The PDK used here is ASAP7 with modified .lib files: the timing, capacitance and power values were changed, while the .lef, .gds and wire RC files are unchanged. All results below are for the modified .lib, and differ from what the original PDK gives.

[src/rtl/vme_slave_seq_if.sv]
// VME slave bus bundle: VME-side strobes/address plus the FPGA register-file
// handshake. The slave modport is the controller's view.
interface vme_slave_seq_if #(
  parameter int FA_W = 5
);
  logic            AS, DS0, DS1, WRITE, IACK, LWORD;
  logic [5:0]      AM;
  logic [15:1]     A;
  logic            EQ1, EQ2, FDTACK;
  logic            DTACK, BERR, RWD, DIR, FRS, FWS;
  logic [FA_W-1:0] FA;
  logic            FD16, FHALF;

  modport slave (
    input  AS, DS0, DS1, WRITE, IACK, LWORD, AM, A, EQ1, EQ2, FDTACK,
    output DTACK, BERR, RWD, DIR, FRS, FWS, FA, FD16, FHALF
  );

  modport master (
    output AS, DS0, DS1, WRITE, IACK, LWORD, AM, A, EQ1, EQ2, FDTACK,
    input  DTACK, BERR, RWD, DIR, FRS, FWS, FA, FD16, FHALF
  );
endinterface

[src/rtl/vme_slave_seq.sv]
// VME slave sequencer: synchronises the VME strobes, decodes board select,
// address modifier and data width, then drives the transceiver, the FPGA
// read/write strobes and DTACK/BERR. All bus outputs are registered.
module vme_slave_seq #(
  parameter int FA_W        = 5,
  parameter int SYNC_STAGES = 2,
  parameter int TIMEOUT     = 63,
  parameter bit EN_A24      = 1'b0,
  parameter bit EN_D16      = 1'b1,
  parameter bit BERR_EN     = 1'b1
) (
  input logic            SYSCLK,
  input logic            RSTN,
  vme_slave_seq_if.slave bus
);
  typedef enum logic [2:0] {S_IDLE, S_DECODE, S_ACCESS, S_ACK, S_ERROR, S_IGNORE} state_t;
  localparam logic [7:0] TO = 8'(TIMEOUT);

  logic [SYNC_STAGES-1:0] as_q, ds0_q, ds1_q, fdt_q;
  logic as_s, ds0_s, ds1_s, fdt_s, ds_act, ds_rel;

  state_t          state_q, state_d;
  logic [7:0]      cnt_q, cnt_d;
  logic            arm_q, arm_d, lat;
  logic            write_q, lword_q, fhalf_q;
  logic [5:0]      am_q;
  logic [FA_W-1:0] fa_q;
  logic            sel, am_ok, w_ok;
  logic            dtack_q, berr_q, rwd_q, dir_q, frs_q, fws_q;
  logic            dtack_d, berr_d, rwd_d, dir_d, frs_d, fws_d;
  logic            unused_a;

  // Only A[FA_W+1:1] is used; the upper address bits are qualified by EQ1/EQ2.
  assign unused_a = ^bus.A;

  // Strobe synchronisers. DS stages come out of reset as "asserted" so a strobe
  // already held low when reset lifts is never seen as a fresh assertion.
  always_ff @(posedge SYSCLK or negedge RSTN) begin
    if (!RSTN) begin
      as_q  <= '1;
      ds0_q <= '0;
      ds1_q <= '0;
      fdt_q <= '1;
    end else begin
      as_q  <= {as_q[SYNC_STAGES-2:0],  bus.AS};
      ds0_q <= {ds0_q[SYNC_STAGES-2:0], bus.DS0};
      ds1_q <= {ds1_q[SYNC_STAGES-2:0], bus.DS1};
      fdt_q <= {fdt_q[SYNC_STAGES-2:0], bus.FDTACK};
    end
  end

  assign as_s   = as_q[SYNC_STAGES-1];
  assign ds0_s  = ds0_q[SYNC_STAGES-1];
  assign ds1_s  = ds1_q[SYNC_STAGES-1];
  assign fdt_s  = fdt_q[SYNC_STAGES-1];
  assign ds_act = !ds0_s && !ds1_s;
  assign ds_rel =  ds0_s &&  ds1_s;

  // Address-modifier acceptance: A32 user/supervisor data+program, optional A24.
  always_comb begin
    am_ok = 1'b0;
    case (am_q)
      6'h09, 6'h0A, 6'h0D, 6'h0E: am_ok = 1'b1;
      6'h39, 6'h3A, 6'h3D, 6'h3E: am_ok = EN_A24;
      default:                    am_ok = 1'b0;
    endcase
  end

  // Board select is taken live during DECODE; width check uses latched LWORD/A[1].
  assign sel  = bus.IACK && !bus.EQ1 && !bus.EQ2;
  assign w_ok = (!lword_q && !fhalf_q) || (EN_D16 && lword_q);

  // Next state, timeout counter, re-arm flag and registered-output next values.
  always_comb begin
    state_d = state_q;
    cnt_d   = cnt_q;
    arm_d   = arm_q;
    lat     = 1'b0;
    dtack_d = 1'b1;
    berr_d  = 1'b1;
    rwd_d   = 1'b1;
    dir_d   = 1'b0;
    frs_d   = 1'b0;
    fws_d   = 1'b0;
    case (state_q)
      S_IDLE: begin
        cnt_d = '0;
        if (ds_rel) arm_d = 1'b1;
        // A cycle starts only after a DS release has been seen since the last one.
        if (arm_q && !as_s && ds_act) begin
          lat     = 1'b1;
          arm_d   = 1'b0;
          state_d = S_DECODE;
        end
      end
      S_DECODE: begin
        if (sel && am_ok && w_ok) state_d = S_ACCESS;
        else if (sel && BERR_EN)  state_d = S_ERROR;
        else                      state_d = S_IGNORE;
      end
      S_ACCESS: begin
        cnt_d = (cnt_q == 8'hFF) ? cnt_q : cnt_q + 8'd1;
        // FPGA acknowledge takes priority over a coincident timeout.
        if (!fdt_s)            state_d = S_ACK;
        else if (cnt_d == TO)  state_d = BERR_EN ? S_ERROR : S_IGNORE;
      end
      S_ACK, S_ERROR, S_IGNORE: begin
        if (ds_rel) begin
          state_d = S_IDLE;
          arm_d   = 1'b1;
          cnt_d   = '0;
        end
      end
      default: state_d = S_IDLE;
    endcase
    case (state_d)
      S_ACCESS: begin
        rwd_d = 1'b0;
        dir_d = ~write_q;
        frs_d = write_q;
        fws_d = ~write_q;
      end
      S_ACK: begin
        dtack_d = 1'b0;
        rwd_d   = 1'b0;
        dir_d   = ~write_q;
      end
      S_ERROR: berr_d = 1'b0;
      default: ;
    endcase
  end

  // State, counter and bus-output registers; reset releases the bus at once.
  always_ff @(posedge SYSCLK or negedge RSTN) begin
    if (!RSTN) begin
      state_q <= S_IDLE;
      cnt_q   <= '0;
      arm_q   <= 1'b0;
      dtack_q <= 1'b1;
      berr_q  <= 1'b1;
      rwd_q   <= 1'b1;
      dir_q   <= 1'b0;
      frs_q   <= 1'b0;
      fws_q   <= 1'b0;
    end else begin
      state_q <= state_d;
      cnt_q   <= cnt_d;
      arm_q   <= arm_d;
      dtack_q <= dtack_d;
      berr_q  <= berr_d;
      rwd_q   <= rwd_d;
      dir_q   <= dir_d;
      frs_q   <= frs_d;
      fws_q   <= fws_d;
    end
  end

  // Address/qualifier latch, captured once at cycle start and held to the next.
  always_ff @(posedge SYSCLK or negedge RSTN) begin
    if (!RSTN) begin
      fa_q    <= '0;
      fhalf_q <= 1'b0;
      am_q    <= '0;
      write_q <= 1'b1;
      lword_q <= 1'b0;
    end else if (lat) begin
      fa_q    <= bus.A[FA_W+1:2];
      fhalf_q <= bus.A[1];
      am_q    <= bus.AM;
      write_q <= bus.WRITE;
      lword_q <= bus.LWORD;
    end
  end

  assign bus.DTACK = dtack_q;
  assign bus.BERR  = berr_q;
  assign bus.RWD   = rwd_q;
  assign bus.DIR   = dir_q;
  assign bus.FRS   = frs_q;
  assign bus.FWS   = fws_q;
  assign bus.FA    = fa_q;
  assign bus.FD16  = lword_q;
  assign bus.FHALF = fhalf_q;
endmodule

[src/flat_wrapper.sv]
// flat-port wrapper written by rule: the top's interface ports become plain ports
module vme_slave_seq_flat 
#(
  parameter int FA_W        = 5,
  parameter int SYNC_STAGES = 2,
  parameter int TIMEOUT     = 63,
  parameter bit EN_A24      = 1'b0,
  parameter bit EN_D16      = 1'b1,
  parameter bit BERR_EN     = 1'b1
)
  (SYSCLK, RSTN, bus_AS, bus_DS0, bus_DS1, bus_WRITE, bus_IACK, bus_LWORD, bus_AM, bus_A, bus_EQ1, bus_EQ2, bus_FDTACK, bus_DTACK, bus_BERR, bus_RWD, bus_DIR, bus_FRS, bus_FWS, bus_FA, bus_FD16, bus_FHALF);
  vme_slave_seq_if #(.FA_W(FA_W)) bus_i ();
  input logic SYSCLK;
  input logic RSTN;
  input wire logic [$bits(bus_i.AS)-1:0] bus_AS;
  input wire logic [$bits(bus_i.DS0)-1:0] bus_DS0;
  input wire logic [$bits(bus_i.DS1)-1:0] bus_DS1;
  input wire logic [$bits(bus_i.WRITE)-1:0] bus_WRITE;
  input wire logic [$bits(bus_i.IACK)-1:0] bus_IACK;
  input wire logic [$bits(bus_i.LWORD)-1:0] bus_LWORD;
  input wire logic [$bits(bus_i.AM)-1:0] bus_AM;
  input wire logic [$bits(bus_i.A)-1:0] bus_A;
  input wire logic [$bits(bus_i.EQ1)-1:0] bus_EQ1;
  input wire logic [$bits(bus_i.EQ2)-1:0] bus_EQ2;
  input wire logic [$bits(bus_i.FDTACK)-1:0] bus_FDTACK;
  output wire logic [$bits(bus_i.DTACK)-1:0] bus_DTACK;
  output wire logic [$bits(bus_i.BERR)-1:0] bus_BERR;
  output wire logic [$bits(bus_i.RWD)-1:0] bus_RWD;
  output wire logic [$bits(bus_i.DIR)-1:0] bus_DIR;
  output wire logic [$bits(bus_i.FRS)-1:0] bus_FRS;
  output wire logic [$bits(bus_i.FWS)-1:0] bus_FWS;
  output wire logic [$bits(bus_i.FA)-1:0] bus_FA;
  output wire logic [$bits(bus_i.FD16)-1:0] bus_FD16;
  output wire logic [$bits(bus_i.FHALF)-1:0] bus_FHALF;
  assign bus_i.AS = bus_AS;
  assign bus_i.DS0 = bus_DS0;
  assign bus_i.DS1 = bus_DS1;
  assign bus_i.WRITE = bus_WRITE;
  assign bus_i.IACK = bus_IACK;
  assign bus_i.LWORD = bus_LWORD;
  assign bus_i.AM = bus_AM;
  assign bus_i.A = bus_A;
  assign bus_i.EQ1 = bus_EQ1;
  assign bus_i.EQ2 = bus_EQ2;
  assign bus_i.FDTACK = bus_FDTACK;
  assign bus_DTACK = bus_i.DTACK;
  assign bus_BERR = bus_i.BERR;
  assign bus_RWD = bus_i.RWD;
  assign bus_DIR = bus_i.DIR;
  assign bus_FRS = bus_i.FRS;
  assign bus_FWS = bus_i.FWS;
  assign bus_FA = bus_i.FA;
  assign bus_FD16 = bus_i.FD16;
  assign bus_FHALF = bus_i.FHALF;
  vme_slave_seq #(.FA_W(FA_W), .SYNC_STAGES(SYNC_STAGES), .TIMEOUT(TIMEOUT), .EN_A24(EN_A24), .EN_D16(EN_D16), .BERR_EN(BERR_EN)) u_core (.SYSCLK(SYSCLK), .RSTN(RSTN), .bus(bus_i));
endmodule
[config.mk]
export PLATFORM = asap7
export DESIGN_NAME = vme_slave_seq_flat
export DESIGN_NICKNAME = d
export VERILOG_FILES = /design/src/rtl/vme_slave_seq_if.sv /design/src/rtl/vme_slave_seq.sv /design/src/flat_wrapper.sv
export SDC_FILE = /design/constraint.sdc
export NUM_CORES = 1
export LEC_CHECK = 0
export BUFFER_PORTS_ARGS = -buffer_cell BUFx2_ASAP7_75t_R
export CAP_MARGIN = 10
export CORE_ASPECT_RATIO = 0.9
export CORE_MARGIN = 1
export CORE_UTILIZATION = 51
export CORNER = TC
export DETAILED_ROUTE_END_ITERATION = 7
export PLACE_DENSITY_LB_ADDON = 0.12
export SLEW_MARGIN = 20
export SYNTH_ARGS = -nofsm -noshare
export SYNTH_HDL_FRONTEND = slang
export SYNTH_SLANG_ARGS = --single-unit
export TC_NLDM_LIB_FILES = /design/modified/asap7sc7p5t_AO_RVT_TT_nldm_211120.lib /design/modified/asap7sc7p5t_INVBUF_RVT_TT_nldm_220122.lib /design/modified/asap7sc7p5t_OA_RVT_TT_nldm_211120.lib /design/modified/asap7sc7p5t_SIMPLE_RVT_TT_nldm_211120.lib /design/modified/asap7sc7p5t_SEQ_RVT_TT_nldm_220123.lib
export TNS_END_PERCENT = 1
[constraint.sdc]
# times in ps, capacitances in fF
create_clock -name SYSCLK -period 700 [get_ports SYSCLK]
set_input_delay 70 -clock SYSCLK [delete_from_list [all_inputs] [get_ports SYSCLK]]
set_output_delay 70 -clock SYSCLK [all_outputs]
set_load 1 [all_outputs]
[asap7_excerpts/config.mk]
# From asap7/config.mk (excerpt)
# A value set with ?= is a default, which the design's own settings replace.
export DONT_USE_CELLS          = *x1p*_ASAP7* *xp*_ASAP7*
export DONT_USE_CELLS          += SDF* ICG*
export PLACE_DENSITY ?= 0.60
export MIN_ROUTING_LAYER       ?= M2
export MIN_CLK_ROUTING_LAYER   ?= M4
export MAX_ROUTING_LAYER       ?= M7
[asap7_excerpts/tech.lef]
# From asap7/lef/asap7_tech_1x_201209.lef (excerpt)
LAYER M1
  TYPE ROUTING ;
  DIRECTION VERTICAL ;
  PITCH 0.036 ;
  WIDTH 0.018 ;
END M1
LAYER M2
  TYPE ROUTING ;
  DIRECTION HORIZONTAL ;
  WIDTH 0.018 ;
  PITCH 0.045 0.036 ;
END M2
LAYER M3
  TYPE ROUTING ;
  DIRECTION VERTICAL ;
  PITCH 0.036 ;
  WIDTH 0.018 ;
END M3
LAYER M4
  TYPE ROUTING ;
  DIRECTION HORIZONTAL ;
  PITCH 0.048 ;
  WIDTH 0.024 ;
END M4
LAYER M5
  TYPE ROUTING ;
  DIRECTION VERTICAL ;
  PITCH 0.048 ;
  WIDTH 0.024 ;
END M5
LAYER M6
  TYPE ROUTING ;
  DIRECTION HORIZONTAL ;
  PITCH 0.064 ;
  WIDTH 0.032 ;
END M6
LAYER M7
  TYPE ROUTING ;
  DIRECTION VERTICAL ;
  PITCH 0.064 ;
  WIDTH 0.032 ;
  TYPE ROUTING ;
  DIRECTION VERTICAL ;
END M7
# From asap7/lef/asap7sc7p5t_28_R_1x_220121a.lef (excerpt)
SITE asap7sc7p5t
  CLASS CORE ;
  SIZE 0.054 BY 0.270 ;
END asap7sc7p5t
[asap7_excerpts/setRC.tcl]
# From asap7/setRC.tcl (excerpt)
# kohm/um and fF/um, for estimates until the routed wires are extracted.
set_layer_rc -layer M2 -resistance 4.62311E-02 -capacitance 1.84542E-01
set_layer_rc -layer M3 -resistance 3.63251E-02 -capacitance 1.53955E-01
set_layer_rc -layer M4 -resistance 2.03083E-02 -capacitance 1.89434E-01
set_layer_rc -layer M5 -resistance 1.93005E-02 -capacitance 1.71593E-01
set_layer_rc -layer M6 -resistance 1.18619E-02 -capacitance 1.76146E-01
set_layer_rc -layer M7 -resistance 1.25311E-02 -capacitance 1.47030E-01
set_wire_rc -signal -resistance 3.23151E-02 -capacitance 1.73323E-01
set_wire_rc -clock -resistance 5.13971E-02 -capacitance 1.44549E-01
[asap7_excerpts/modified/cells.lib]
/* modified .lib: these are not the original PDK's values */
/* An excerpt, not the whole library; the values are the modified ones that the flow read. It holds,
   for a selection of cell families, the type with the most total area after synthesis of the first
   run. Some cells of the worst setup path after synthesis of the first run are included. Delay
   tables are given for some arcs of that path, cut to the rows and columns near its slews and
   loads. Of an arc's conditions, only those that set its delay on the path are kept. Further tables
   are examples, with their first few index points only. All files have the units and conditions of
   the first. Everything else is left out. */
/* /design/modified/asap7sc7p5t_AO_RVT_TT_nldm_211120.lib (modified) */
library (asap7sc7p5t_AO_RVT_TT_nldm_211120) {
  delay_model : table_lookup;
  capacitive_load_unit (1,ff);
  leakage_power_unit : "1pW";
  time_unit : "1ps";
  voltage_unit : "1V";
  nom_voltage : 0.7;
  lu_table_template (delay_template_7x7_x1) {
    variable_1 : input_net_transition;
    variable_2 : total_output_net_capacitance;
  }
  cell (AO21x1_ASAP7_75t_R) {
    area : 0.08748;
    leakage_power () {
      value : 169.866;
    }
    pin (Y) {
      direction : output;
      function : "(A1 * A2) + (B)";
    }
    pin (A1) {
      direction : input;
      capacitance : 0.583826;
    }
    pin (A2) {
      direction : input;
      capacitance : 0.598521;
    }
    pin (B) {
      direction : input;
      capacitance : 0.599274;
    }
  }
  cell (AO22x2_ASAP7_75t_R) {
    area : 0.1458;
    pin (Y) {
      direction : output;
      function : "(A1 * A2) + (B1 * B2)";
      timing () {
        related_pin : "B1";
        timing_sense : positive_unate;
        timing_type : combinational;
        when : "(!A1 * A2 * B2)";
        cell_fall (delay_template_7x7_x1) {
          index_1 ("10, 20");
          index_2 ("1.44, 2.88");
          values ( \
            "18.23, 20.5407", \
            "20.1748, 22.495" \
          );
        }
      }
    }
    pin (A1) {
      direction : input;
      capacitance : 0.535704;
    }
    pin (A2) {
      direction : input;
      capacitance : 0.586612;
    }
    pin (B1) {
      direction : input;
      capacitance : 0.573414;
    }
    pin (B2) {
      direction : input;
      capacitance : 0.614136;
    }
  }
}
/* /design/modified/asap7sc7p5t_INVBUF_RVT_TT_nldm_220122.lib (modified) */
library (asap7sc7p5t_INVBUF_RVT_TT_nldm_211120) {
  lu_table_template (delay_template_7x7_x1) {
    variable_1 : input_net_transition;
    variable_2 : total_output_net_capacitance;
  }
  cell (BUFx2_ASAP7_75t_R) {
    area : 0.0729;
    leakage_power () {
      value : 222.374;
    }
    pin (Y) {
      direction : output;
      function : "A";
    }
    pin (A) {
      direction : input;
      capacitance : 0.806761;
    }
  }
  cell (BUFx6f_ASAP7_75t_R) {
    area : 0.1458;
    pin (Y) {
      direction : output;
      function : "A";
      timing () {
        related_pin : "A";
        timing_sense : positive_unate;
        timing_type : combinational;
        cell_fall (delay_template_7x7_x1) {
          index_1 ("5, 10");
          index_2 ("5.76, 11.52, 23.04");
          values ( \
            "11.0436, 13.3371, 17.4309", \
            "12.1611, 14.4592, 18.5593" \
          );
        }
      }
    }
    pin (A) {
      direction : input;
      capacitance : 1.81633;
    }
  }
  cell (INVx1_ASAP7_75t_R) {
    area : 0.04374;
    leakage_power () {
      value : 69.0644;
    }
    pin (Y) {
      direction : output;
      function : "!A";
      timing () {
        related_pin : "A";
        timing_sense : negative_unate;
        timing_type : combinational;
        cell_rise (delay_template_7x7_x1) {
          index_1 ("5, 10, 20");
          index_2 ("0.72, 1.44, 2.88");
          values ( \
            "7.52879, 10.727, 16.9773", \
            "9.4823, 12.6613, 18.8711", \
            "12.6366, 16.6428, 23.0694" \
          );
        }
      }
    }
    pin (A) {
      direction : input;
      capacitance : 0.700519;
    }
  }
}
/* /design/modified/asap7sc7p5t_OA_RVT_TT_nldm_211120.lib (modified) */
library (asap7sc7p5t_OA_RVT_TT_nldm_211120) {
  lu_table_template (delay_template_7x7_x1) {
    variable_1 : input_net_transition;
    variable_2 : total_output_net_capacitance;
  }
  power_lut_template (power_template_7x7_x1) {
    variable_1 : input_transition_time;
    variable_2 : total_output_net_capacitance;
  }
  cell (OA211x2_ASAP7_75t_R) {
    area : 0.11664;
    pin (Y) {
      direction : output;
      function : "(A1 * B * C) + (A2 * B * C)";
      timing () {
        related_pin : "A2";
        timing_sense : positive_unate;
        timing_type : combinational;
        cell_fall (delay_template_7x7_x1) {
          index_1 ("5, 10, 20, 40");
          index_2 ("1.44, 2.88");
          values ( \
            "32.8201, 36.9493", \
            "34.2025, 38.3194", \
            "37.2252, 41.3376", \
            "44.1522, 48.2136" \
          );
        }
      }
    }
    pin (A1) {
      direction : input;
      capacitance : 0.610115;
    }
    pin (A2) {
      direction : input;
      capacitance : 0.646135;
    }
    pin (B) {
      direction : input;
      capacitance : 0.492265;
    }
    pin (C) {
      direction : input;
      capacitance : 0.505567;
    }
  }
  cell (OA21x2_ASAP7_75t_R) {
    area : 0.10206;
    leakage_power () {
      value : 138.701;
    }
    pin (Y) {
      direction : output;
      function : "(A1 * B) + (A2 * B)";
      internal_power () {
        related_pin : "B";
        when : "(!A1 * A2)";
        rise_power (power_template_7x7_x1) {
          index_1 ("5, 10");
          index_2 ("1.44, 2.88, 5.76");
          values ( \
            "0.111561, 0.116952, 0.122422", \
            "0.109182, 0.114411, 0.120021" \
          );
        }
      }
    }
    pin (A1) {
      direction : input;
      capacitance : 0.693355;
    }
    pin (A2) {
      direction : input;
      capacitance : 0.731114;
    }
    pin (B) {
      direction : input;
      capacitance : 0.715817;
    }
  }
}
/* /design/modified/asap7sc7p5t_SIMPLE_RVT_TT_nldm_211120.lib (modified) */
library (asap7sc7p5t_SIMPLE_RVT_TT_nldm_211120) {
  lu_table_template (delay_template_7x7_x1) {
    variable_1 : input_net_transition;
    variable_2 : total_output_net_capacitance;
  }
  power_lut_template (power_template_7x7_x1) {
    variable_1 : input_transition_time;
    variable_2 : total_output_net_capacitance;
  }
  cell (AND3x1_ASAP7_75t_R) {
    area : 0.08748;
    leakage_power () {
      value : 92.6992;
    }
    pin (Y) {
      direction : output;
      function : "(A * B * C)";
      timing () {
        related_pin : "A";
        timing_sense : positive_unate;
        timing_type : combinational;
        cell_rise (delay_template_7x7_x1) {
          index_1 ("5, 10");
          index_2 ("0.72, 1.44");
          values ( \
            "16.8655, 19.7779", \
            "17.8632, 20.8121" \
          );
        }
      }
    }
    pin (A) {
      direction : input;
      capacitance : 0.819759;
    }
    pin (B) {
      direction : input;
      capacitance : 0.768691;
    }
    pin (C) {
      direction : input;
      capacitance : 0.767683;
    }
  }
  cell (NAND2x1_ASAP7_75t_R) {
    area : 0.08748;
    leakage_power () {
      value : 139.59;
    }
    pin (Y) {
      direction : output;
      function : "(!A) + (!B)";
      internal_power () {
        related_pin : "B";
        rise_power (power_template_7x7_x1) {
          index_1 ("5, 10, 20");
          index_2 ("0.72, 1.44, 2.88");
          values ( \
            "0.197773, 0.20564, 0.212012", \
            "0.189992, 0.196156, 0.203286", \
            "0.182295, 0.186985, 0.19409" \
          );
        }
      }
    }
    pin (A) {
      direction : input;
      capacitance : 1.00008;
    }
    pin (B) {
      direction : input;
      capacitance : 1.00023;
    }
  }
  cell (NAND2x2_ASAP7_75t_R) {
    area : 0.1458;
    pin (Y) {
      direction : output;
      function : "(!A) + (!B)";
      timing () {
        related_pin : "B";
        timing_sense : negative_unate;
        timing_type : combinational;
        cell_rise (delay_template_7x7_x1) {
          index_1 ("5, 10, 20");
          index_2 ("1.44, 2.88");
          values ( \
            "6.41885, 8.72812", \
            "7.72125, 10.0093", \
            "10.0881, 12.6895" \
          );
        }
      }
    }
    pin (A) {
      direction : input;
      capacitance : 1.94127;
    }
    pin (B) {
      direction : input;
      capacitance : 2.05992;
    }
  }
  cell (NOR2x1_ASAP7_75t_R) {
    area : 0.08748;
    leakage_power () {
      value : 95.1928;
    }
    pin (Y) {
      direction : output;
      function : "(!A * !B)";
      timing () {
        related_pin : "A";
        timing_sense : negative_unate;
        timing_type : combinational;
        cell_rise (delay_template_7x7_x1) {
          index_1 ("5, 10, 20");
          index_2 ("0.72, 1.44, 2.88");
          values ( \
            "8.35653, 10.8827, 15.8593", \
            "9.71036, 12.2565, 17.2589", \
            "11.8598, 14.693, 19.7223" \
          );
        }
      }
    }
    pin (A) {
      direction : input;
      capacitance : 1.01137;
    }
    pin (B) {
      direction : input;
      capacitance : 1.02735;
    }
  }
  cell (OR4x1_ASAP7_75t_R) {
    area : 0.10206;
    leakage_power () {
      value : 146.564;
    }
    pin (Y) {
      direction : output;
      function : "(A) + (B) + (C) + (D)";
      timing () {
        related_pin : "A";
        timing_sense : positive_unate;
        timing_type : combinational;
        cell_fall (delay_template_7x7_x1) {
          index_1 ("40, 80");
          index_2 ("1.44, 2.88");
          values ( \
            "32.153, 36.8567", \
            "38.5232, 43.5432" \
          );
        }
      }
    }
    pin (A) {
      direction : input;
      capacitance : 0.649831;
    }
    pin (B) {
      direction : input;
      capacitance : 0.601522;
    }
    pin (C) {
      direction : input;
      capacitance : 0.597077;
    }
    pin (D) {
      direction : input;
      capacitance : 0.618283;
    }
  }
  cell (TIEHIx1_ASAP7_75t_R) {
    area : 0.04374;
    leakage_power () {
      value : 1.42924;
    }
    pin (H) {
      direction : output;
      function : "1";
    }
  }
  cell (XNOR2x1_ASAP7_75t_R) {
    area : 0.17496;
    leakage_power () {
      value : 329.934;
    }
    pin (Y) {
      direction : output;
      function : "(A * B) + (!A * !B)";
      timing () {
        related_pin : "A";
        timing_sense : positive_unate;
        timing_type : combinational;
        when : "B";
        cell_rise (delay_template_7x7_x1) {
          index_1 ("5, 10, 20");
          index_2 ("0.72, 1.44, 2.88");
          values ( \
            "12.5798, 13.9979, 16.2608", \
            "13.5167, 14.8724, 17.1873", \
            "15.5597, 16.9087, 19.2507" \
          );
        }
      }
    }
    pin (A) {
      direction : input;
      capacitance : 1.70191;
    }
    pin (B) {
      direction : input;
      capacitance : 1.69831;
    }
  }
}
/* /design/modified/asap7sc7p5t_SEQ_RVT_TT_nldm_220123.lib (modified) */
library (asap7sc7p5t_SEQ_RVT_TT_nldm_220123) {
  lu_table_template (delay_template_7x7) {
    variable_1 : input_net_transition;
    variable_2 : total_output_net_capacitance;
  }
  power_lut_template (passive_power_template_7x1) {
    variable_1 : input_transition_time;
  }
  cell (DFFASRHQNx1_ASAP7_75t_R) {
    area : 0.37908;
    leakage_power () {
      value : 479.001;
    }
    pin (QN) {
      direction : output;
      function : "IQN";
      timing () {
        related_pin : "CLK";
        timing_sense : non_unate;
        timing_type : rising_edge;
        cell_fall (delay_template_7x7) {
          index_1 ("5, 10, 20");
          index_2 ("2.88, 5.76, 11.52");
          values ( \
            "77.2985, 92.7421, 117.599", \
            "79.2872, 94.7307, 119.593", \
            "83.1521, 98.5984, 123.463" \
          );
        }
      }
    }
    pin (CLK) {
      direction : input;
      capacitance : 0.486044;
      internal_power () {
        when : "(!D * !RESETN * !SETN * !QN)";
        rise_power (passive_power_template_7x1) {
          index_1 ("5, 10");
          values ( \
            "0.18157, 0.179593" \
          );
        }
      }
    }
    pin (D) {
      direction : input;
      capacitance : 0.589763;
    }
    pin (RESETN) {
      direction : input;
      capacitance : 0.776779;
    }
    pin (SETN) {
      direction : input;
      capacitance : 1.13342;
    }
    ff (IQN,IQNN) {
      clear : "!SETN";
      clocked_on : "CLK";
      next_state : "!D";
      preset : "!RESETN";
    }
  }
}
# results with the modified .lib
# Word level (Yosys, flattened, before mapping)
# Index checks and enable logic that the tools add are counted.
[word_totals]
regBits = 40
in_bits = 32
out_inout_bits = 13
word_cells = 81
[op_classes]
add_sub_neg = 1
n_eq_ne = 15
n_mux = 22
n_bitwise = 1
reduce_logical = 24
[ops]
columns = ["cell", "n"]
rows = [
  ["equality test 6 x 4 -> 1 bit (second input constant)", 4],
  ["case mux 8 bit (3 select lines)", 1],
  ["two-way mux 8 bit", 2],
  ["two-way mux 3 bit", 5],
  ["equality test 3 x 2 -> 1 bit (second input constant)", 4],
  ["two-way mux 1 bit", 12],
  ["case mux 3 bit (4 select lines)", 1],
  ["equality test 3 bit (second input constant)", 3],
  ["logical AND 1 bit", 9],
  ["adder 8 x 1 -> 8 bit (second input constant)", 1],
  ["equality test 8 x 6 -> 1 bit (second input constant)", 1],
  ["equality test 8 bit (second input constant)", 1],
  ["zero test 1 bit", 7],
  ["OR reduction 4 bit", 1],
  ["equality test 3 x 1 -> 1 bit (second input constant)", 1],
  ["zero test 3 bit", 1],
  ["nonzero test 3 bit", 1],
  ["OR reduction 3 bit", 1],
  ["inequality test 2 x 1 -> 1 bit (second input constant)", 1],
  ["case mux 1 bit (2 select lines)", 1],
  ["AND reduction 2 bit", 1],
  ["nonzero test 2 bit", 1],
  ["OR reduction 2 bit", 1],
  ["logical OR 1 bit", 1],
  ["inverter 1 bit", 1],
]

# Logic depth before layout (Yosys ltp)
# Gate-level depths: netlist of the first run.
[logic_depth]
word_depth = 10
depth_mapped = 7
depth_no_buf = 6

# Least setup slack after synthesis of the first run
# Ideal clock, no wire load.
[synth_path]
kind = "reg2reg"
startpoint = "register u_core.cnt_q[4]"
endpoint = "register u_core.dtack_q (netlist: u_core.bus.DTACK)"
setup_ps = 21.6
t_arrival_ps = 230.0
t_required_ps = 678.4
path_slack_ps = 448.4
stages_incl_launch_ff = 7
path_buffers = 1
synth_period_minus_slack_ps = 251.6
path_cell_list = "DFFASRHQNx1 OR4x1 OA211x2 OR5x1 AO22x2 BUFx6f NAND2x2"
[synth_via]
elab_chain_len = 8
word_cells_on_any_way = 9
classes_between = "add/sub (1); eq/ne (3); mux (5)"
[synth_lines]
columns = ["element", "line_no", "text"]
rows = [
  ["from (decl)", "vme_slave_seq.sv:23", "logic [7:0] cnt_q, cnt_d;"],
  ["from (signal assigned)", "vme_slave_seq.sv:147", "cnt_q <= cnt_d;"],
  ["adder 8 x 1 -> 8 bit or equality test 8 bit (tied branches)", "vme_slave_seq.sv:102", "cnt_d = (cnt_q == 8'hFF) ? cnt_q : cnt_q + 8'd1;"],
  ["two-way mux 8 bit *", "vme_slave_seq.sv:102", ""],
  ["equality test 8 x 6 -> 1 bit *", "vme_slave_seq.sv:105", "else if (cnt_d == TO) state_d = BERR_EN ? S_ERROR : S_IGNORE;"],
  ["two-way mux 3 bit *", "vme_slave_seq.sv:105", ""],
  ["two-way mux 3 bit *", "vme_slave_seq.sv:104", "if (!fdt_s) state_d = S_ACK;"],
  ["case mux 3 bit (4 select lines) *", "vme_slave_seq.sv:85", "case (state_q)"],
  ["net u_core.state_d[1]", "vme_slave_seq.sv:22", "state_t state_q, state_d;"],
  ["equality test 3 x 2 -> 1 bit *", "vme_slave_seq.sv:116", "case (state_d)"],
  ["two-way mux 1 bit *", "vme_slave_seq.sv:116", ""],
  ["net u_core.dtack_d", "vme_slave_seq.sv:30", "logic dtack_d, berr_d, rwd_d, dir_d, frs_d, fws_d;"],
  ["to (signal assigned)", "vme_slave_seq.sv:149", "dtack_q <= dtack_d;"],
  ["to (decl)", "vme_slave_seq.sv:29", "logic dtack_q, berr_q, rwd_q, dir_q, frs_q, fws_q;"],
]
# The timed path passes the listed nets; every way through them passes the cells marked *.
# A chain may end at the register's enable or synchronous reset.

# Worst setup path after layout of the first run
[layout_path]
startpoint = "register u_core.state_q[1]"
endpoint = "register u_core.berr_q (netlist: u_core.bus.BERR)"
[layout_via]
elab_chain_len = 5
word_cells_on_any_way = 14
classes_between = "eq/ne (6); mux (6); reduce/logical (2)"
[layout_lines]
columns = ["element", "line_no", "text"]
rows = [
  ["from (decl)", "vme_slave_seq.sv:22", ""],
  ["from (signal assigned)", "vme_slave_seq.sv:146", "state_q <= state_d;"],
  ["equality test 3 x 2 -> 1 bit or equality test 3 bit (tied branches)", "vme_slave_seq.sv:85", ""],
  ["OR reduction 3 bit", "vme_slave_seq.sv:85", ""],
  ["case mux 3 bit (4 select lines) *", "vme_slave_seq.sv:85", ""],
  ["net u_core.state_d[0]", "vme_slave_seq.sv:22", ""],
  ["equality test 3 bit *", "vme_slave_seq.sv:116", ""],
  ["two-way mux 1 bit *", "vme_slave_seq.sv:116", ""],
  ["net u_core.berr_d", "vme_slave_seq.sv:30", ""],
  ["to (signal assigned)", "vme_slave_seq.sv:150", "berr_q <= berr_d;"],
  ["to (decl)", "vme_slave_seq.sv:29", ""],
]
# Marked as above.

# Use of the excerpt's cells after synthesis of the first run
[synth_cells_by_type]
columns = ["cell_type", "n", "total_area_um2"]
rows = [
  ["DFFASRHQNx1", 39, 14.784],
  ["OA21x2", 21, 2.143],
  ["NAND2x1", 23, 2.012],
  ["INVx1", 36, 1.575],
  ["AO21x1", 9, 0.787],
  ["OR4x1", 6, 0.612],
  ["BUFx2", 5, 0.364],
  ["AND3x1", 4, 0.350],
  ["NOR2x1", 4, 0.350],
  ["XNOR2x1", 1, 0.175],
  ["AO22x2", 1, 0.146],
  ["BUFx6f", 1, 0.146],
  ["NAND2x2", 1, 0.146],
  ["OA211x2", 1, 0.117],
  ["TIEHIx1", 1, 0.044],
  ["other types (18)", 36, 4.010],
  ["total", 189, 27.760],
]

# Cell delays on the worst setup path before layout of the first run
# Ideal clock, no wire load.
[synth_launch]
kind = "reg2reg"
launch_clk_at_ps = 0.0
[synth_arcs]
columns = ["cell_type", "pins", "edges", "in_slew_ps", "load_fF", "cell_delay_ps", "t_out_ps"]
rows = [
  ["DFFASRHQNx1", "CLK -> QN", "rise -> fall", 0.0, 5.63, 90.0, 90.0],
  ["OR4x1", "A -> Y", "fall -> fall", 63.9, 2.52, 39.6, 129.7],
  ["OA211x2", "A2 -> Y", "fall -> fall", 19.6, 1.11, 36.2, 165.8],
  ["OR5x1", "A -> Y", "fall -> fall", 15.1, 0.56, 27.1, 193.0],
  ["AO22x2", "B1 -> Y", "fall -> fall", 10.8, 1.82, 19.0, 211.9],
  ["BUFx6f", "A -> Y", "fall -> fall", 8.5, 6.95, 12.3, 224.3],
  ["NAND2x2", "B -> Y", "fall -> rise", 7.7, 0.59, 5.8, 230.0],
]
[synth_path_end]
t_arrival_ps = 230.0
t_required_ps = 678.4
path_slack_ps = 448.4

# results with the modified .lib
==> metrics.md, run 1 <==
| Metric | Value |
|---|---|
| Post-DP HPWL | approximately 310 um |
| Largest family of logic cells by synthesized area | simple AND/OR/NAND/NOR gates |
| P_sw | approximately 73 uW |
| Switching Fraction | 0.437 |
| Adder-Cell Fraction of Synth Area | 0 |
| Async SR Flop Fraction | 1.00 |
| Worst vdd ir | roughly 1400 uV |
| Core Box Area | about 52 um2 |
| Final setup fails | 0 |
| CTS tree | done |
| Setup crit start kind | flip-flop |
| Post-synth top area cell | DFFASRHQNx1 |
| Final Max Tran Viols | 0 |
| RSZ-0062 raised after global routing | false |
| Final net count | 293 |
| Area delta synth->final | 20.4% |
| 1st-pass router iterations | 2 |
| Worst slew pin tran | 186 ps |
| P_int | about 94 uW |
| Yosys reg bits | 39 |
| Sequential share of power | 0.397 |
| TNS Setup | 0 ps |
| Mapped Area | 27.8 um2 |
| Post-cts gate resize count | 0 |
| Headroom to the max-slew limit | 0.419 |
| PwrDens | 5020 nW/um2 |
| Die Ht | about 9.0 um |
| Fraction of layout instances using a drive strength above 1 | 0.317 |
| Post-CTS setup buffer count | 0 |
| Final worst path period share | 0.485 |
| Vias in the first global route | about 1700 |
| Post-synthesis sequential area ratio | 0.533 |
| Routed Antenna Nets | 0 |
| CTS max path bufs | 2 |
| Cell variety after synth | 33 |
| Lkg Pwr | about 30 nW |
| Drt total wl | about 420 um |
| Root Driver | BUFx2 |
| Avg Cell Area, Syn | approximately 0.15 um2 |
| Ranking of synthesized cells by area | DFFASRHQNx1 53%, OA21x2 7.7%, NAND2x1 7.2% |
| XOR/XNOR share of the synthesized area | 0.0179 |
| Post-CTS Hold Buffers | 0 |
| Residual DRC | 0 |
| Hold WC Path Type | in -> reg |
| Max Freq | around 2.9 GHz |
| Run status | complete, no violations |
| Die W | between 9 and 10 um |
| Worst Path Required | 717 ps |
| Total Die Area | roughly 88 um2 |
| H-tree depth | 2 |
| Clk pwr share | 0.212 |
| Top-area cell type share of the netlist area | 0.533 |
| Reg clk slew, reported paths | between 20 and 25 ps |
| Crit path max fanout | 27 |
| Compound-Gate Fraction of Synth Area | 0.174 |
| Worst Skew | 3.86 ps |
| Tot Pwr | approximately 170 uW |
| Largest net degree at the start of global routing | 40 |
| Cell count after synthesis | between 150 and 200 |
| Iter 0 DRT Violations | 44 |
| Total global routing track utilization | 0.0634 |
| # diodes | 0 |
| # fillers | roughly 280 |
| Final Hold Fails | 0 |
| Minimum clock period | around 340 ps |
| Clock Sinks | 39 |
| Skew-Pair Late Insertion Delay | ~34 ps |
| WS Path Type | reg -> reg |
| Cts bufs inserted | 5 |
| CP Capture Type | flip-flop |
| Max_cap viols | 0 |
| Simple-gate share of the synthesized area | 0.192 |
| Io pins | 45 |
| WL/cell | ~1.3 um |
| Gr ovfl total | 0 |
| Arr. time, crit path | approximately 360 ps |
| Std cell rows | 25 |
| Buffers added on ports | 34 |
| GPL Wtd Cong | between 0.5 and 0.6 |
| Comb power frac | 0.391 |
| Starting Density | 0.533 |
| Via count | around 1800 |
| Commonest register cell after synthesis | DFFASRHQNx1 |
| Yosys warns | 1 |
| First-pass GRT wire length | 713 um |
| Vias/cell | 5.74 |
==> critical path, stage by stage, from the launching register on <==
cell,delay (ps)
DFFASRHQNx1,109
NAND2x1,19
OR5x1,96
NAND2x1,32
NOR2x1,23
INVx2,19
AO21x1,13
==> layout by cell type, fill, tap and decap left out, types with 2 or more instances in the layout <==
cell type / n
BUFx2: 39
DFFASRHQNx1: 39
TIEHIx1: 39
INVx1: 36
NAND2x1: 23
OA21x2: 21
AO21x1: 9
OR2x2: 6
OR4x1: 6
OR3x1: 5
NOR2x1: 4
AND3x1: 4
AO32x1: 4
OR5x1: 3
INVx2: 2
AND3x2: 2
OAI22x1: 2
OAI21x1: 2
==> synth_stat cells (3+ instances only) <==
cell	number
NOR2x1	4
AO32x1	4
INVx1	36
OA21x2	21
DFFASRHQNx1	39
BUFx2	5
AO21x1	9
OR5x1	3
OR4x1	6
OR2x2	6
NAND2x1	23
AND3x1	4
OR3x1	5
==> cells by family after synthesis <==
family,after synthesis
and+or+nand+nor,57
buffers and inverters,45
AOI/OAI and AO/OA,44
DFF,39
xor gates and xnor gates,3
other,1
==> layer usage <==
layer  track usage  routed length (um)  vias to the layer above
M1               -                   -                      719
M2           0.131                 163                      967
M3           0.124                 199                       87
M4          0.0311                  41                       18
M5          0.0255                  15                        0
M6               0                   0                        0
M7               0                   0                        -
==> final cells by class <==
class	instances	area (um2)	area share
Timing Repair Buffer	34	2.48	0.0741
Tie cell	39	1.71	0.0510
Tap cell	50	1.46	0.0436
Inverter	38	1.69	0.0506
Clock inverter	1	0.0729	0.00218
Multi-Input combinational cell	104	10.6	0.318
Sequential cell	39	14.8	0.442
Clock buffer	7	0.598	0.0179
==> power by group through the flow <==
stage                     clock [mW]  combinational [mW]  sequential (mW)
after floorplan                    0              0.0527           0.0660
after global placement             0              0.0650           0.0676
after detailed placement           0              0.0659           0.0674
after CTS                     0.0365              0.0659           0.0667
after global routing          0.0382              0.0694           0.0677
final                         0.0357              0.0655           0.0666
==> per-stage QoR <==
step                setup WS, ps  hold slack, ps  cell area [um2]  instances   util
floorplan                    448            39.3             29.4        227      -
global placement             372            54.9             32.8        304  0.629
detailed placement           370            55.2             32.8        304  0.629
CTS                          365            25.4             33.4        312  0.641
global route                 355            23.3             33.4        312  0.641
finish                       361            25.3             33.4        312  0.641
==> flip-flops by register name, indices dropped and copies added, names as in the netlist <==
signal	flops
u_core.bus.FD16	1
u_core.bus.DIR	1
u_core.fdt_q	2
u_core.bus.DTACK	1
u_core.ds0_q	2
u_core.as_q	2
u_core.cnt_q	8
u_core.arm_q	1
u_core.bus.BERR	1
u_core.ds1_q	2
u_core.bus.FA	5
u_core.bus.FWS	1
u_core.bus.FHALF	1
u_core.bus.FRS	1
u_core.am_q	5
u_core.state_q	3
u_core.write_q	1
u_core.bus.RWD	1
==> path summary, 6_finish.rpt <==
kind,to,slack (ps),cells past startpoint,startpoint
min in group asynchronous,u_core.bus.FA[3],33,1,RSTN
min,u_core.fdt_q[0],25,1,bus_FDTACK
max in group asynchronous,u_core.bus.DTACK,591,1,RSTN
max reg2reg,u_core.bus.BERR,361,6,u_core.state_q[1]
min reg2reg,u_core.ds0_q[1],51,1,u_core.ds0_q[0]
max,u_core.bus.BERR,361,6,u_core.state_q[1]
No activity file was read; power rests on OpenSTA's default activity.
==> run 2, diff against run 1 <==
- ABC_AREA: unset -> 1
- CORE_UTILIZATION: 51 -> 50
- clock period: 700 -> 300 ps (I/O delays scaled with it)
# results with the modified .lib
==> run 2 against run 1 <==
Effect of this change:
- the flow now finishes with violations (negative hold slack)
- sequential power grew 110%
- maximum frequency grew 28%
- final cell count grew 4.5%
- clock power grew 82%
- area after synthesis grew 0.63%
- sequential share of layout area shrank 1.8 points
- die area grew 2.1%
- total power grew 120%
- critical path depth grew 3
- synthesized cell count shrank 1.6%
- cell area grew 4.2%
- highest routed layer unchanged
==> metrics.md, run 2 <==
| Metric | Value |
|---|---|
| Worst vdd ir | 3400 uV (+150%) |
| Die W | 9.88 um (+1.0%) |
| Largest net degree at the start of global routing | 40 (unchanged) |
| Max reg flops | 8 (unchanged) |
| Lkg Pwr | 33.4 nW (+9.7%) |
| Yosys reg bits | 39 (unchanged) |
| Residual DRC | 0 (unchanged) |
| Via count | 1860 (+3.9%) |
| WL/cell | 1.39 um (+3.2%) |
| Post-synth top area cell | DFFASRHQNx1 |
| Tot Pwr | 370 uW (+120%) |
| WS Path Type | reg -> reg |
| Clock Sinks | 39 (unchanged) |
| Most common cell after layout, fill and taps aside | BUFx2 |
| First-pass GRT wire length | 764 um (+7.2%) |
| CP Capture Type | flip-flop |
| RSZ-0062 raised after global routing | false |
| Cell repeated most along the worst path | NOR2x2 |
| Max Freq | 3.79 GHz (+28%) |
| Vias in the first global route | 1773 (+3.0%) |
| WHS | -1.45 ps (-26.8 ps) |
| Core Box Area | 52.9 um2 (+1.4%) |
| Worst Path Required | 313 ps (-404 ps) |
| Max_cap viols | 0 (unchanged) |
| Cts bufs inserted | 5 (unchanged) |
| Async SR Flop Fraction | 1.00 (unchanged) |
| Cell count after synthesis | 186 (-1.6%) |
| Total Die Area | 89.8 um2 (+2.1%) |
| CP max stage cell | DFFASRHQNx1 |
| Synth top cells by count | 39 x DFFASRHQNx1, 36 x INVx1, 28 x AO21x1 |
| # diodes | 0 (unchanged) |
| Yosys warns | 1 (unchanged) |
| Skew-Pair Late Insertion Delay | 33 ps (about the same) |
| 1st-pass router iterations | 2 (unchanged) |
| Post-synthesis sequential area ratio | 0.529 (-0.00334) |
| Final Core Density | 0.659 (+0.0179) |
| Post-CTS setup buffer count | 0 (unchanged) |
| Design Area, Final | 34.8 um2 (+4.2%) |
| GPL Wtd Cong | 0.531 (+1.5%) |
| Slowest stage delay, CP | 92 ps (-17 ps) |
| Iter 0 DRT Violations | 29 (-34%) |
| Starting Density | 0.529 (-0.00403) |
| Critical Path, Cell by Cell | NOR2x2, NAND2x2, NOR2x2, XOR2x1, NAND2x2, NOR2x2, NAND2x1, AOI21x1, NOR2x2 |
| Root Driver | BUFx2 |
| Avg Cell Area, Syn | 0.150 um2 (+2.3%) |
| Top-area cell type share of the netlist area | 0.529 (-0.00334) |
| Fraction of layout instances using a drive strength above 1 | 0.290 (-0.0269) |
| PwrDens | 10600 nW/um2 (+110%) |
| Hold WC Path Type | in -> async |
| Final setup fails | 0 (unchanged) |
| Worst Skew | 3.44 ps (-0.425 ps) |
| Minimum clock period | 264 ps (-75.0 ps) |
| Area delta synth->final | 24.7% |
| Reg clk slew, reported paths | 21 ps (about the same) |
| Ranking of synthesized cells by area | DFFASRHQNx1 53%, AO21x1 8.8%, INVx1 5.6% |
| Dpl cell area | 33.6 um2 (+2.4%) |
| Drt total wl | 453 um (+7.9%) |
| Worst slew pin tran | 117 ps (-68.4 ps) |
| CTS max path bufs | 2 (unchanged) |
| Routed Antenna Nets | 0 (unchanged) |
| Final Hold Fails | 5 (+5) |
| Setup crit start kind | flip-flop |
| Cell variety after synth | 26 (-21%) |
| Final worst path period share | 0.881 (+0.396) |
| Headroom to the max-slew limit | 0.633 (+0.214) |
| Buffers added on ports | 34 (unchanged) |
| Reg with most FFs | u_core.cnt_q |
| Post-DP HPWL | 334 um (+7.2%) |
| Std cell rows | 25 (unchanged) |
| Die Ht | 9.09 um (+1.0%) |
| Gr ovfl total | 0 (unchanged) |
| Run status | finished, violations left |
| Total global routing track utilization | 0.0676 (+0.00427) |
| CTS tree | done |
| Final Max Tran Viols | 0 (unchanged) |
| Mapped Area | 27.9 um2 (+0.63%) |
| Vias/cell | 5.71 (-0.61%) |
| H-tree depth | 2 (unchanged) |
| Commonest cells after routing, fill and taps aside | 51 x BUFx2, 39 x DFFASRHQNx1, 39 x TIEHIx1, 37 x INVx1, 28 x AO21x1 |
| Cell with the most instances after synthesis | DFFASRHQNx1 |
| Crit path max fanout | 7 (-74%) |
| Final net count | 309 (+5.5%) |
| # fillers | 277 (-1.4%) |
| Io pins | 45 (unchanged) |
| Arr. time, crit path | 277 ps (-79 ps) |
| Commonest register cell after synthesis | DFFASRHQNx1 |
| TNS Setup | 0 ps (unchanged) |
| Failing checks | negative hold slack |
## run 2: changes by cell type in the layout (fill, tap and decap cells not counted), moves of 4 or more
cell | previous run | this run
AND3x1 | 4 | 9
AO21x1 | 9 | 28
AO32x1 | 4 | 8
AOI21x1 | 1 | 6
BUFx2 | 39 | 51
NAND2x1 | 23 | 4
NAND2x2 | 1 | 6
NOR2x1 | 4 | 16
NOR2x2 | 0 | 7
OA21x2 | 21 | 0
OR2x2 | 6 | 0
OR4x1 | 6 | 0
## run 2: timing repair
action	in CTS	in global routing
hold endpoints to repair	5	3
hold buffers	9	3
gates resized for setup	0	0
## run 2: report_power, final
group,total [mW],internal (mW),switching (mW)
registers,0.142,0.119,0.0232
clock network,0.0651,0.0168,0.0483
logic,0.163,0.0601,0.103
total,0.370,0.196,0.174
## run 2: worst max-delay path: cells and delay by family (launching register included)
family / cells / cell delay (ps)
and+or+nand+nor: 7 / 115
AOI/OAI and AO/OA: 1 / 15
xor gates and xnor gates: 1 / 20
DFF: 1 / 92
## run 2: final timing paths
path,start,end,slack [ps],cells after the start
worst min-delay path,RSTN,u_core.bus.FA[0],-1,1
worst max-delay path,u_core.cnt_q[0],u_core.bus.DIR,36,9
worst max register to register,u_core.cnt_q[0],u_core.bus.DIR,36,9
max in group asynchronous,RSTN,u_core.bus.RWD,231,1
worst min register to register,u_core.as_q[0],u_core.as_q[1],53,1
min in group SYSCLK,bus_AS,u_core.as_q[0],8,3
## run 2: final cells by class
class / instances / area, um2 / share of cell area
clock inverter: 1 / 0.0437 / 0.00126
inverter: 40 / 1.85 / 0.0531
tie: 39 / 1.71 / 0.0490
tap: 50 / 1.46 / 0.0418
clock buffer: 5 / 0.365 / 0.0105
sequential: 39 / 14.8 / 0.424
multi-input combinational: 103 / 11.0 / 0.316
timing repair buffer: 49 / 3.62 / 0.104
## run 2: cell families (layout without fill, tap and decap cells)
kind of cell | Yosys count | count (layout) | synth area share
AOI/OAI and AO/OA | 46 | 46 | 0.171
xor gates and xnor gates | 2 | 2 | 0.0120
buffers and inverters | 43 | 95 | 0.0746
DFF | 39 | 39 | 0.529
other | 1 | 39 | 0.00157
and+or+nand+nor | 55 | 55 | 0.211
## run 2: stage by stage
stage          std cells  setup WS, ps
2_1_floorplan        224          54.2
3_3_place_gp         308          42.2
3_5_place_dp         308          39.6
4_1_cts              323          36.8
5_1_grt              326          27.4
6_report             326          35.8
## run 2: layer usage
metal / share of wire / wire length, um / up-vias / GRT usage
M1: - / - / 733 / -
M2: 0.39 / 177 / 1009 / 0.148
M3: 0.46 / 210 / 96 / 0.129
M4: 0.095 / 43 / 22 / 0.0271
M5: 0.046 / 21 / 0 / 0.0281
M6: 0 / 0 / 0 / 0
M7: 0 / 0 / - / 0
